File: config.mk
export PLATFORM = ihp-sg13g2
export DESIGN_NAME = kmi_link_sequencer_flat
export DESIGN_NICKNAME = d
export VERILOG_FILES = /design/src/rtl/kmi_link_sequencer_if.sv /design/src/rtl/kmi_link_sequencer.sv /design/src/flat_wrapper.sv
export SDC_FILE = /design/constraint.sdc
export NUM_CORES = 1
export LEC_CHECK = 0
export BUFFER_PORTS_ARGS = -buffer_cell sg13g2_buf_4
export CAP_MARGIN = 5
export CORE_MARGIN = 24
export CORE_UTILIZATION = 50
export CTS_CLUSTER_DIAMETER = 100
export DETAILED_ROUTE_END_ITERATION = 12
export HOLD_SLACK_MARGIN = 0.05
export PLACE_DENSITY = 0.75
export SLEW_MARGIN = 15
export SYNTH_ARGS = -nofsm -noshare
export SYNTH_HDL_FRONTEND = slang
export SYNTH_SLANG_ARGS = --single-unit
export TNS_END_PERCENT = 5
File: constraint.sdc
create_clock -name ref_clk -period 1.07 [get_ports ref_clk]
set_input_delay 0.0535 -clock ref_clk [delete_from_list [all_inputs] [get_ports ref_clk]]
set_output_delay 0.0535 -clock ref_clk [all_outputs]
set_load 0.02 [all_outputs]
File: src/rtl/kmi_link_sequencer_if.sv
// Handshake bundle between the KMI link sequencer and the Rx/Tx engines
// and APB slave. The sequencer owns the master modport.
interface kmi_link_sequencer_if;
  logic       tx_req;
  logic       tx_ack;
  logic       rx_start;
  logic       rx_done;
  logic       tx_done;
  logic       rx_en;
  logic       rx_abort;
  logic       tx_go;
  logic       tx_abort;
  logic       clk_inhibit;
  logic       busy;
  logic       timeout_err;
  logic       err_clr;
  logic [2:0] state_dbg;

  modport master (
    input  tx_req, rx_start, rx_done, tx_done, err_clr,
    output tx_ack, rx_en, rx_abort, tx_go, tx_abort, clk_inhibit,
           busy, timeout_err, state_dbg
  );

  modport slave (
    output tx_req, rx_start, rx_done, tx_done, err_clr,
    input  tx_ack, rx_en, rx_abort, tx_go, tx_abort, clk_inhibit,
           busy, timeout_err, state_dbg
  );
endinterface

File: src/rtl/kmi_link_sequencer.sv
// Half-duplex KMI line owner: arbitrates device receive against host
// transmit (with clock inhibit), watchdogs each frame, reports status.
module kmi_link_sequencer #(
  parameter int INHIBIT_CYCLES = 800,
  parameter int TIMEOUT_CYCLES = 16000,
  parameter int CNT_W          = 16
) (
  input  logic                  ref_clk,
  input  logic                  reset,
  kmi_link_sequencer_if.master  link
);

  typedef enum logic [1:0] {
    IDLE    = 2'd0,
    RX      = 2'd1,
    INHIBIT = 2'd2,
    TX      = 2'd3
  } state_t;

  localparam logic [CNT_W-1:0] INHIBIT_LAST = CNT_W'(INHIBIT_CYCLES - 1);
  localparam logic [CNT_W-1:0] TIMEOUT_LAST = CNT_W'(TIMEOUT_CYCLES - 1);

  state_t           state;
  logic [CNT_W-1:0] cnt;
  logic             tx_ack_q;
  logic             tx_go_q;
  logic             rx_abort_q;
  logic             tx_abort_q;
  logic             timeout_err_q;
  logic             timeout_hit;

  // A pending done pulse beats the watchdog in the same cycle.
  always_comb begin
    timeout_hit = 1'b0;
    if (cnt == TIMEOUT_LAST) begin
      if (state == RX && !link.rx_done)
        timeout_hit = 1'b1;
      else if (state == TX && !link.tx_done)
        timeout_hit = 1'b1;
    end
  end

  always_ff @(posedge ref_clk or posedge reset) begin
    if (reset) begin
      state         <= IDLE;
      cnt           <= '0;
      tx_ack_q      <= 1'b0;
      tx_go_q       <= 1'b0;
      rx_abort_q    <= 1'b0;
      tx_abort_q    <= 1'b0;
      timeout_err_q <= 1'b0;
    end else begin
      tx_ack_q      <= 1'b0;
      tx_go_q       <= 1'b0;
      rx_abort_q    <= 1'b0;
      tx_abort_q    <= 1'b0;
      timeout_err_q <= timeout_hit | (timeout_err_q & ~link.err_clr);
      cnt           <= cnt + 1'b1;

      case (state)
        IDLE: begin
          cnt <= '0;
          if (link.rx_start) begin
            state <= RX;
          end else if (link.tx_req) begin
            state    <= INHIBIT;
            tx_ack_q <= 1'b1;
          end
        end

        RX: begin
          if (link.rx_done) begin
            state <= IDLE;
            cnt   <= '0;
          end else if (timeout_hit) begin
            state      <= IDLE;
            cnt        <= '0;
            rx_abort_q <= 1'b1;
          end
        end

        INHIBIT: begin
          if (cnt == INHIBIT_LAST) begin
            state   <= TX;
            cnt     <= '0;
            tx_go_q <= 1'b1;
          end
        end

        TX: begin
          if (link.tx_done) begin
            state <= IDLE;
            cnt   <= '0;
          end else if (timeout_hit) begin
            state      <= IDLE;
            cnt        <= '0;
            tx_abort_q <= 1'b1;
          end
        end

        default: begin
          state <= IDLE;
          cnt   <= '0;
        end
      endcase
    end
  end

  // Line-level outputs decode straight from the state register so that
  // reset releases the KMI clock without waiting for an edge.
  assign link.rx_en       = (state == IDLE) || (state == RX);
  assign link.clk_inhibit = (state == INHIBIT);
  assign link.busy        = (state != IDLE);
  assign link.state_dbg   = {1'b0, state};
  assign link.tx_ack      = tx_ack_q;
  assign link.tx_go       = tx_go_q;
  assign link.rx_abort    = rx_abort_q;
  assign link.tx_abort    = tx_abort_q;
  assign link.timeout_err = timeout_err_q;

endmodule

File: src/flat_wrapper.sv
// flat-port wrapper written by rule: the top's interface ports become plain ports
module kmi_link_sequencer_flat 
#(
  parameter int INHIBIT_CYCLES = 800,
  parameter int TIMEOUT_CYCLES = 16000,
  parameter int CNT_W          = 16
)
  (ref_clk, reset, link_tx_req, link_rx_start, link_rx_done, link_tx_done, link_err_clr, link_tx_ack, link_rx_en, link_rx_abort, link_tx_go, link_tx_abort, link_clk_inhibit, link_busy, link_timeout_err, link_state_dbg);
  kmi_link_sequencer_if link_i ();
  input  logic ref_clk;
  input  logic reset;
  input wire logic [$bits(link_i.tx_req)-1:0] link_tx_req;
  input wire logic [$bits(link_i.rx_start)-1:0] link_rx_start;
  input wire logic [$bits(link_i.rx_done)-1:0] link_rx_done;
  input wire logic [$bits(link_i.tx_done)-1:0] link_tx_done;
  input wire logic [$bits(link_i.err_clr)-1:0] link_err_clr;
  output wire logic [$bits(link_i.tx_ack)-1:0] link_tx_ack;
  output wire logic [$bits(link_i.rx_en)-1:0] link_rx_en;
  output wire logic [$bits(link_i.rx_abort)-1:0] link_rx_abort;
  output wire logic [$bits(link_i.tx_go)-1:0] link_tx_go;
  output wire logic [$bits(link_i.tx_abort)-1:0] link_tx_abort;
  output wire logic [$bits(link_i.clk_inhibit)-1:0] link_clk_inhibit;
  output wire logic [$bits(link_i.busy)-1:0] link_busy;
  output wire logic [$bits(link_i.timeout_err)-1:0] link_timeout_err;
  output wire logic [$bits(link_i.state_dbg)-1:0] link_state_dbg;
  assign link_i.tx_req = link_tx_req;
  assign link_i.rx_start = link_rx_start;
  assign link_i.rx_done = link_rx_done;
  assign link_i.tx_done = link_tx_done;
  assign link_i.err_clr = link_err_clr;
  assign link_tx_ack = link_i.tx_ack;
  assign link_rx_en = link_i.rx_en;
  assign link_rx_abort = link_i.rx_abort;
  assign link_tx_go = link_i.tx_go;
  assign link_tx_abort = link_i.tx_abort;
  assign link_clk_inhibit = link_i.clk_inhibit;
  assign link_busy = link_i.busy;
  assign link_timeout_err = link_i.timeout_err;
  assign link_state_dbg = link_i.state_dbg;
  kmi_link_sequencer #(.INHIBIT_CYCLES(INHIBIT_CYCLES), .TIMEOUT_CYCLES(TIMEOUT_CYCLES), .CNT_W(CNT_W)) u_core (.ref_clk(ref_clk), .reset(reset), .link(link_i));
endmodule
-- Yosys cells after proc, flatten, opt, wreduce, memory -nomap -nowiden
Index checks and enable logic that the tools add are counted.
- bits in registers: 23
- bits in latches: 0
- memory bits (writable): 0
- bits in read-only memories: 0
- logic and storage cells: 51
- memories kept: 0
- $add $sub $neg: 1
- multiply operators: 0
- div/mod/pow operators: 0
- magnitude comparators: 0
- eq/ne operators: 7
- shift-type cells: 0
- multiplexer cells: 25
- bitwise gates (word level): 3
- reductions and logical operators: 8
- operators by type and width (kind ; number):
    $mux W16 ; 4
    $pmux W16 S4 ; 1
    $add A16 B1 Y16 const B ; 1
    $eq A16 B10 Y1 const B ; 1
    $eq A16 B14 Y1 const B ; 1
    $mux W1 ; 13
    $mux W2 ; 6
    $pmux W2 S4 ; 1
    $eq A2 B2 Y1 const B ; 2
    $ne A3 B3 Y1 const B ; 1
    $eq A2 B1 Y1 const B ; 1
    $logic_and A1 B1 Y1 ; 2
    $logic_not A1 Y1 ; 2
    $logic_not A2 Y1 ; 1
    $ne A2 B1 Y1 const B ; 1
    $reduce_and A2 Y1 ; 1
    $reduce_bool A2 Y1 ; 1
    $and A1 B1 Y1 ; 1
    $logic_or A1 B1 Y1 ; 1
    $not A1 Y1 ; 1
    $or A1 B1 Y1 ; 1

-- Depth between registers and ports, before layout
Gate-level depths: netlist (run 1).
- depth in word-level cells: 8
- gate-level depth with buffers: 6

-- Worst setup path after synthesis (run 1)
No wires, ideal clock.
- path kind: flip-flop to flip-flop
- from: reg u_core.cnt[0]
- to: reg u_core.cnt[15]
- setup time: 122 ps
- arrival time: 938 ps
- required time: 948 ps
- setup slack: 11 ps
- stages on the path, launching flop included: 7
- clock period less this slack: 1059 ps
- path through: dfrbpq_1 and4_1 buf_8 nand3_1 buf_2 nor3_1 mux2_1
- cells in the longest elaborated chain, start to end: 5
- elaborated cells on any way between the ends: 9
- ends and longest elaborated chain (item ; line ; RTL):
    from (decl) ; kmi_link_sequencer.sv:24 ; logic [CNT_W-1:0] cnt;
    from (signal assigned) ; kmi_link_sequencer.sv:58 ; cnt <= cnt + 1'b1;
    parallel branches: the longest is 4 deep, another holds $add A16 B1 Y16 ; n/a ;
    $pmux W16 S4 * ; kmi_link_sequencer.sv:60 ; case (state)
Every way passes the cells marked *.
A chain may end at the register's enable or synchronous reset.

-- Worst setup path in the final report (run 1)
- from: reg u_core.cnt[3]
- to: reg u_core.cnt[9]
Same word-level chain as after synthesis.

==> out/qor.yml, run 1 <==
min_path:
  hp-class: "in -> reg"
die:
  taps: 0
  initial_core_util_pct: 54.0
  die-area_um2: 12800
  core-area_um2: 3950
  ios: 18
  die_y_um: 113
  rows: 16
  die_w_um: 113
finish:
  finalNetCount: 182
  final_core_util_pct: 67.8
  diodes: 0
  layout-drive-gt1-share_pct: 17.2
  area_delta_synth_final_pct: 25.4
route:
  antenna_left: 0
  drc: 0
  dr.pass1.iters: 4
  dr.first_iter.drc_count: 104
  via_per_inst: 6.02
  drt-total-wl_um: 4000
  wl_per_cell_um: 23.0
  vias: 1048
timing:
  fmax_ghz: 0.918
  fin_crit_sh_pct: 102
  relSlewSlack_pct: 92.3
  rsz0062_at_grt: "true"
  hold_viol_final: 0
  slew_viol_final: 0
  drv_fanout: 0
  tightest_slew_ps: 193
  setup_viol: 1
  finalCriticalPeriod_ps: 1090
  setup_slack_ps: -19.5
  fin_setup_tns_ps: -19.5
  skew_ps: 4.72
synthesis:
  netlist_instances: 124
  synth_area_leader_cell: "dfrbpq_1"
  yosys-top-cells-area: "dfrbpq_1, nor2_1, a21oi_1"
  synthTopCellsByCount: "dfrbpq_1, nor2_1, nand2_1, a21oi_1, o21ai_1"
  syn-cell-area_um2: 2130
  syn_nets: 131
  ys_ff_latch: 23
  synthDominantCellAreaShare_pct: 52.8
  synth.distinct_cells: 27
  avgSynthCellArea_um2: 17.2
  yosysWarningCount: 1
  seq_area_frac_synth_pct: 52.8
  synth.most_common_cell: "dfrbpq_1"
  synth-main-ff-cell: "dfrbpq_1"
critical_path:
  crit_path_cell_trace: "and4_2 -> buf_2 -> nand4_1 -> o21ai_1 -> a221oi_1"
  startpoint_type: "register"
  worstSetupPathType: "reg -> reg"
  critPathArrivalTime_ps: 1160
  cp-end-kind: "register"
  slowest_stage: "o21ai_1"
  max_stage_delay_ps: 210
  critPathBufInv: 1
  path_delay_family: "simple AND/OR/NAND/NOR gates"
  required_ps: 1140
  worst-path-max-fanout: 3
global_routing:
  antenna_found_initial: 0
  grt_use_metal2_pct: 12.2
  grt_pass1_vias: 1047
  grt_first_pass_wirelength_um: 6330
  grtUsagemetal4_pct: 0.188
  grt_util_metal3_pct: 6.66
  overflow: 0
  grt-busiest-layer: "Metal2"
  grt_max_degree: 9
  grt_usage_pct: 4.58
clocking:
  clk_latency_ps: 200
  numCtsBuffers: 5
  cts_tree: "built"
  cts-htree-levels: 2
  clock-sinks: 23
  clock_path_buffers: 2
  clockRootBuffer: "buf_2"
  clk_pin_slew_ps: 70
placement:
  port_buffers: 16
  dp_hpwl_um: 3080
  gp_congestion: 0.487
power:
  netSwitchingFraction_pct: 13.2
  ir_drop_mv: 5.23
  leakagePower_nw: 94.1
  power.internal_mw: 1.25
  power.density_nw_per_um2: 539
  p_comb_share_pct: 3.0
  p_sw_mw: 0.191
  clkPwrFrac_pct: 18.5
  p_seq_share_pct: 78.5
status:
  status: "finished, violations left"
  violations: "negative setup slack"
flow_run:
  maxCapViolCount: 0
sequential cells by signal (all words and copies together) (netlist names):
name / flops
u_core.cnt: 16
u_core.state: 2
u_core.link.rx_abort: 1
u_core.link.timeout_err: 1
u_core.link.tx_abort: 1
u_core.link.tx_ack: 1
u_core.link.tx_go: 1
metrics by stage:
stage                     std cells  total power [mW]  worst slack (ps)  cell area, um2  hold slack (ps)
final                           174              1.44             -19.5            2680             70.6
after global routing            174              1.48              -109            2680             60.7
after CTS                       172              1.44             -16.4            2630             60.1
after detailed placement        160              1.19             -56.1            2490              224
after global placement          160              1.18             -1.07            2490              227
after floorplan                 124              1.17              10.6            2130              152
area by class of cell:
| type | count | area (um2) |
|---|---|---|
| clock buffer | 5 | 45.4 |
| clock inverter | 1 | 5.44 |
| fill | 194 | 1270 |
| inverter | 6 | 32.7 |
| multi-input combinational | 90 | 951 |
| sequential | 23 | 1130 |
| tie | 1 | 7.26 |
| timing repair buffer | 48 | 508 |
layout by cell type, fill, tap and decap left out, types with 2 or more instances in the layout:
| cell type | n |
|---|---|
| nand4_1 | 5 |
| and2_1 | 5 |
| dlygate4sd3_1 | 4 |
| mux2_1 | 3 |
| a22oi_1 | 3 |
| dfrbpq_1 | 23 |
| nor4_2 | 2 |
| nor3_2 | 2 |
| xnor2_1 | 5 |
| nor3_1 | 2 |
| a21oi_1 | 8 |
| xor2_1 | 5 |
| nor2_1 | 11 |
| nand2b_1 | 3 |
| buf_4 | 16 |
| nor4_1 | 2 |
| buf_2 | 9 |
| nor2b_1 | 4 |
| nand2_1 | 9 |
| nand3_1 | 6 |
| or3_1 | 4 |
| inv_1 | 7 |
| buf_1 | 24 |
| o21ai_1 | 7 |
worst min-delay path, cell delays in order:
cell and delay (ps):
buf_4 70, nand2b_1 80, nor2_1 40
final timing paths:
check | slack, ps | to | cells after the start | start
setup / recovery | -20 | u_core.cnt[9]$_DFF_PP0_ | 5 | u_core.cnt[3]$_DFF_PP0_
hold / removal | 70 | u_core.link.tx_ack$_DFF_PP0_ | 3 | link_rx_start
setup reg to reg | -20 | u_core.cnt[9]$_DFF_PP0_ | 5 | u_core.cnt[3]$_DFF_PP0_
hold reg to reg | 350 | u_core.cnt[11]$_DFF_PP0_ | 2 | u_core.cnt[11]$_DFF_PP0_
max in group asynchronous | 610 | u_core.link.tx_go$_DFF_PP0_ | 3 | reset
min in group asynchronous | 200 | u_core.cnt[10]$_DFF_PP0_ | 2 | reset
per-layer routing:
metal   wire length [um]  vias up  part of all wire (%)
Metal5                 9        -                  0.23
Metal3              1640       41                    41
Metal1                 -      549                     -
Metal2              2200      454                    55
Metal4               144        4                   3.6
power by group through the flow:
| stage | Clock (mW) | Combinational [mW] | Sequential, mW |
|---|---|---|---|
| floorplan | 0 | 0.0143 | 1.15 |
| global placement | 0 | 0.0324 | 1.15 |
| detailed placement | 0 | 0.0335 | 1.15 |
| CTS | 0.272 | 0.0407 | 1.13 |
| global route | 0.307 | 0.0462 | 1.13 |
| finish | 0.267 | 0.0429 | 1.13 |
logic make-up after synthesis:
| group | synth area share, % |
|---|---|
| and+or+nand+nor | 24.6 |
| AOI/OAI and AO/OA | 9.18 |
| muxes | 2.55 |
| buffers and inverters | 3.74 |
| other | 0.340 |
| DFF | 52.8 |
| xor gates and xnor gates | 6.80 |
repair_timing:
action                                  CTS  global route
hold buffers                              3             1
hold endpoints to repair                  3             1
endpoints found under the setup margin    5            14
resized for setup                         3             3
pin swaps                                 5             5
gates cloned                              0             0
setup buffers                             3             1
(Power assumes the default switching activity.)
==> run 2, diff against run 1 <==
--- a/config.mk
+++ b/config.mk
@@ -11,6 +11,7 @@
 export CORE_UTILIZATION = 50
 export CTS_CLUSTER_DIAMETER = 100
 export DETAILED_ROUTE_END_ITERATION = 12
+export GPL_TIMING_DRIVEN = 0
 export HOLD_SLACK_MARGIN = 0.05
 export PLACE_DENSITY = 0.75
 export SLEW_MARGIN = 15
==> out/qor.yml, run 2 (same netlist as run 1, synthesis figures left out) <==
status:
  status: "finished, violations left"  # unchanged
  violations: "negative setup slack"  # unchanged
global_routing:
  grt_usage_pct: 4.51  # was 4.58%
  overflow: 0  # unchanged
  grt_pass1_vias: 984  # was 1047
  grt_first_pass_wirelength_um: 6250  # was 6330 um
  antenna_found_initial: 0  # unchanged
  grt_max_degree: 9  # unchanged
power:
  p_comb_share_pct: 2.9  # was 3.0%
  netSwitchingFraction_pct: 13.9  # was 13.2%
  p_seq_share_pct: 77.9  # was 78.5%
  power.internal_mw: 1.25  # about the same
  leakagePower_nw: 94.5  # was 94.1 nW
  p_sw_mw: 0.201  # was 0.191 mW
  power_mw: 1.45  # was 1.44 mW
  clkPwrFrac_pct: 19.2  # was 18.5%
  ir_drop_mv: 8.41  # was 5.23 mV
  power.density_nw_per_um2: 544  # was 539 nW/um2
finish:
  diodes: 0  # unchanged
  largest_reg_flops: 16  # unchanged
  regMostFlops: "u_core.cnt"  # unchanged
  top_regs: "u_core.cnt x16, u_core.state x2"  # unchanged
  layout-drive-gt1-share_pct: 24.1  # was 17.2%
  layout_commonest_cell: "buf_4"  # was buf_1
  area_delta_synth_final_pct: 25.1  # was 25.4%
  multi_input_area_um2: 967  # was 951 um2
  seq_area_um2: 1140  # was 1130 um2
  fill_cells: 203  # was 194
  final_core_util_pct: 67.6  # was 67.8%
  finalNetCount: 174  # was 182
  final_cell_mix: "buf_4, dfrbpq_1, buf_1"  # was buf_1, dfrbpq_1, buf_4
clocking:
  cts_tree: "built"  # unchanged
  clock-sinks: 23  # unchanged
  clockRootBuffer: "buf_2"  # unchanged
  clk_pin_slew_ps: 70  # about the same
  cts-htree-levels: 2  # unchanged
  clock_path_buffers: 2  # unchanged
  clk_latency_ps: 200  # about the same
  numCtsBuffers: 5  # unchanged
die:
  die-area_um2: 12800  # unchanged
  rows: 16  # unchanged
  initial_core_util_pct: 54.0  # unchanged
  die_w_um: 113  # unchanged
  taps: 0  # unchanged
  ios: 18  # unchanged
  core-area_um2: 3950  # unchanged
  die_y_um: 113  # unchanged
flow_run:
  maxCapViolCount: 0  # unchanged
route:
  via_per_inst: 6.36  # was 6.02
  wl_per_cell_um: 25.3  # was 23.0 um
  drc: 0  # unchanged
  metal2Wirelength_um: 2350  # was 2200 um
  wl_metal3_um: 1700  # was 1640 um
  dr.pass1.iters: 4  # unchanged
  vias: 1056  # was 1048
  route.metal4.wl_um: 156  # was 144 um
  drt-total-wl_um: 4200  # was 4000 um
  antenna_left: 0  # unchanged
  dr.first_iter.drc_count: 73  # was 104
placement:
  dp_slack_ps: -160  # was -56.1 ps
  port_buffers: 16  # unchanged
  dp_hpwl_um: 2880  # was 3080 um
  gp_congestion: 0.489  # was 0.487
timing:
  fmax_ghz: 0.907  # was 0.918 GHz
  tightest_slew_ps: 244  # was 193 ps
  finalCriticalPeriod_ps: 1100  # was 1090 ps
  relSlewSlack_pct: 90.3  # was 92.3%
  slew_viol_final: 0  # unchanged
  skew_ps: 7.85  # was 4.72 ps
  hold_viol_final: 0  # unchanged
  rsz0062_at_grt: "true"  # unchanged
  setup_viol: 3  # was 1
  drv_fanout: 0  # unchanged
  fin_crit_sh_pct: 103  # was 102%
  setup_slack_ps: -32.8  # was -19.5 ps
min_path:
  hold_depth: 3  # unchanged
  min_from: "link_rx_start"  # unchanged
  min_to: "u_core.link.tx_ack$_DFF_PP0_"  # unchanged
  hp-class: "in -> reg"  # unchanged
critical_path:
  worstSetupPathType: "reg -> reg"  # unchanged
  r2r_slack_ps: -30  # was -20 ps
  worst-path-max-fanout: 3  # unchanged
  cp-end-kind: "register"  # unchanged
  critPathArrivalTime_ps: 1190  # was 1160 ps
  r2r_start: "u_core.cnt[2]$_DFF_PP0_"  # was u_core.cnt[3]$_DFF_PP0_
  startpoint_type: "register"  # unchanged
  reg2reg_to: "u_core.cnt[11]$_DFF_PP0_"  # was u_core.cnt[9]$_DFF_PP0_
  required_ps: 1160  # was 1140 ps
  reg2regPathDepth: 5  # unchanged
==> run 2: cell types whose count changed in the layout (fill, tap and decap cells not counted), moves of 2 or more <==
cell | previous run | this run
dfrbpq_2 | 0 | 7
nor3_1 | 2 | 0
dfrbpq_1 | 23 | 16
buf_1 | 24 | 15
nor3_2 | 2 | 4
==> run 2: worst max path at each step <==
stage | startpoint | to | slack [ps]
floorplan | u_core.cnt[0]$_DFF_PP0_ | u_core.cnt[15]$_DFF_PP0_ | 10
detailed placement | u_core.cnt[0]$_DFF_PP0_ | u_core.cnt[12]$_DFF_PP0_ | -160
global route | u_core.cnt[2]$_DFF_PP0_ | u_core.cnt[11]$_DFF_PP0_ | -90
global placement | u_core.cnt[0]$_DFF_PP0_ | u_core.cnt[9]$_DFF_PP0_ | -130
finish | u_core.cnt[2]$_DFF_PP0_ | u_core.cnt[11]$_DFF_PP0_ | -30
CTS | u_core.state[0]$_DFFE_PP0P_ | link_clk_inhibit | -10
==> run 2: repair_timing <==
action | in CTS | in global routing
gates cloned | 0 | 0
setup buffers | 3 | 9
hold buffers | 3 | 1
endpoints found under the hold margin | 3 | 1
endpoints found under the setup margin | 17 | 15
pin swaps | 1 | 13
gates resized for setup | 8 | 7
==> run 2: final cells by class <==
cell class                 count  area share (%)
inverter                       6            1.22
multi-input combinational     90            36.2
clock inverter                 1           0.204
buffer                         4            1.97
clock buffer                   5            1.70
sequential                    23            42.7
tie                            1           0.272
timing repair buffer          36            15.7
==> run 2: power groups by stage <==
stage / clock [mW] / sequential, mW / combinational (mW)
floorplan: 0 / 1.15 / 0.0143
global placement: 0 / 1.15 / 0.0297
detailed placement: 0 / 1.15 / 0.0333
CTS: 0.281 / 1.13 / 0.0404
global route: 0.314 / 1.13 / 0.0458
finish: 0.278 / 1.13 / 0.0427
==> run 2: worst max-delay path, stage by stage (launching register included) <==
cell and delay, ps:
dfrbpq_2 210, buf_1 100, nand4_1 250, nor4_1 250, xnor2_1 130, a21oi_1 50
==> run 2: per-layer routing <==
| layer | share of wire [%] | vias up | GRT usage (%) |
|---|---|---|---|
| Metal4 | 3.7 | 0 | 0.188 |
| Metal5 | 0 | - | 0 |
| Metal1 | - | 532 | - |
| Metal2 | 56 | 498 | 12.0 |
| Metal3 | 40 | 26 | 6.57 |
==> run 2: per-stage QoR <==
| stage | hold WS [ps] | setup TNS, ps | cell area [um2] | instances |
|---|---|---|---|---|
| 2_1_floorplan | 152 | 0 | 2130 | 124 |
| 3_3_place_gp | 224 | -908 | 2370 | 140 |
| 3_5_place_dp | 226 | -1170 | 2400 | 144 |
| 4_1_cts | 53.4 | -25.0 | 2550 | 156 |
| 5_1_grt | 67.5 | -630 | 2670 | 166 |
| 6_report | 80.4 | -46.1 | 2670 | 166 |
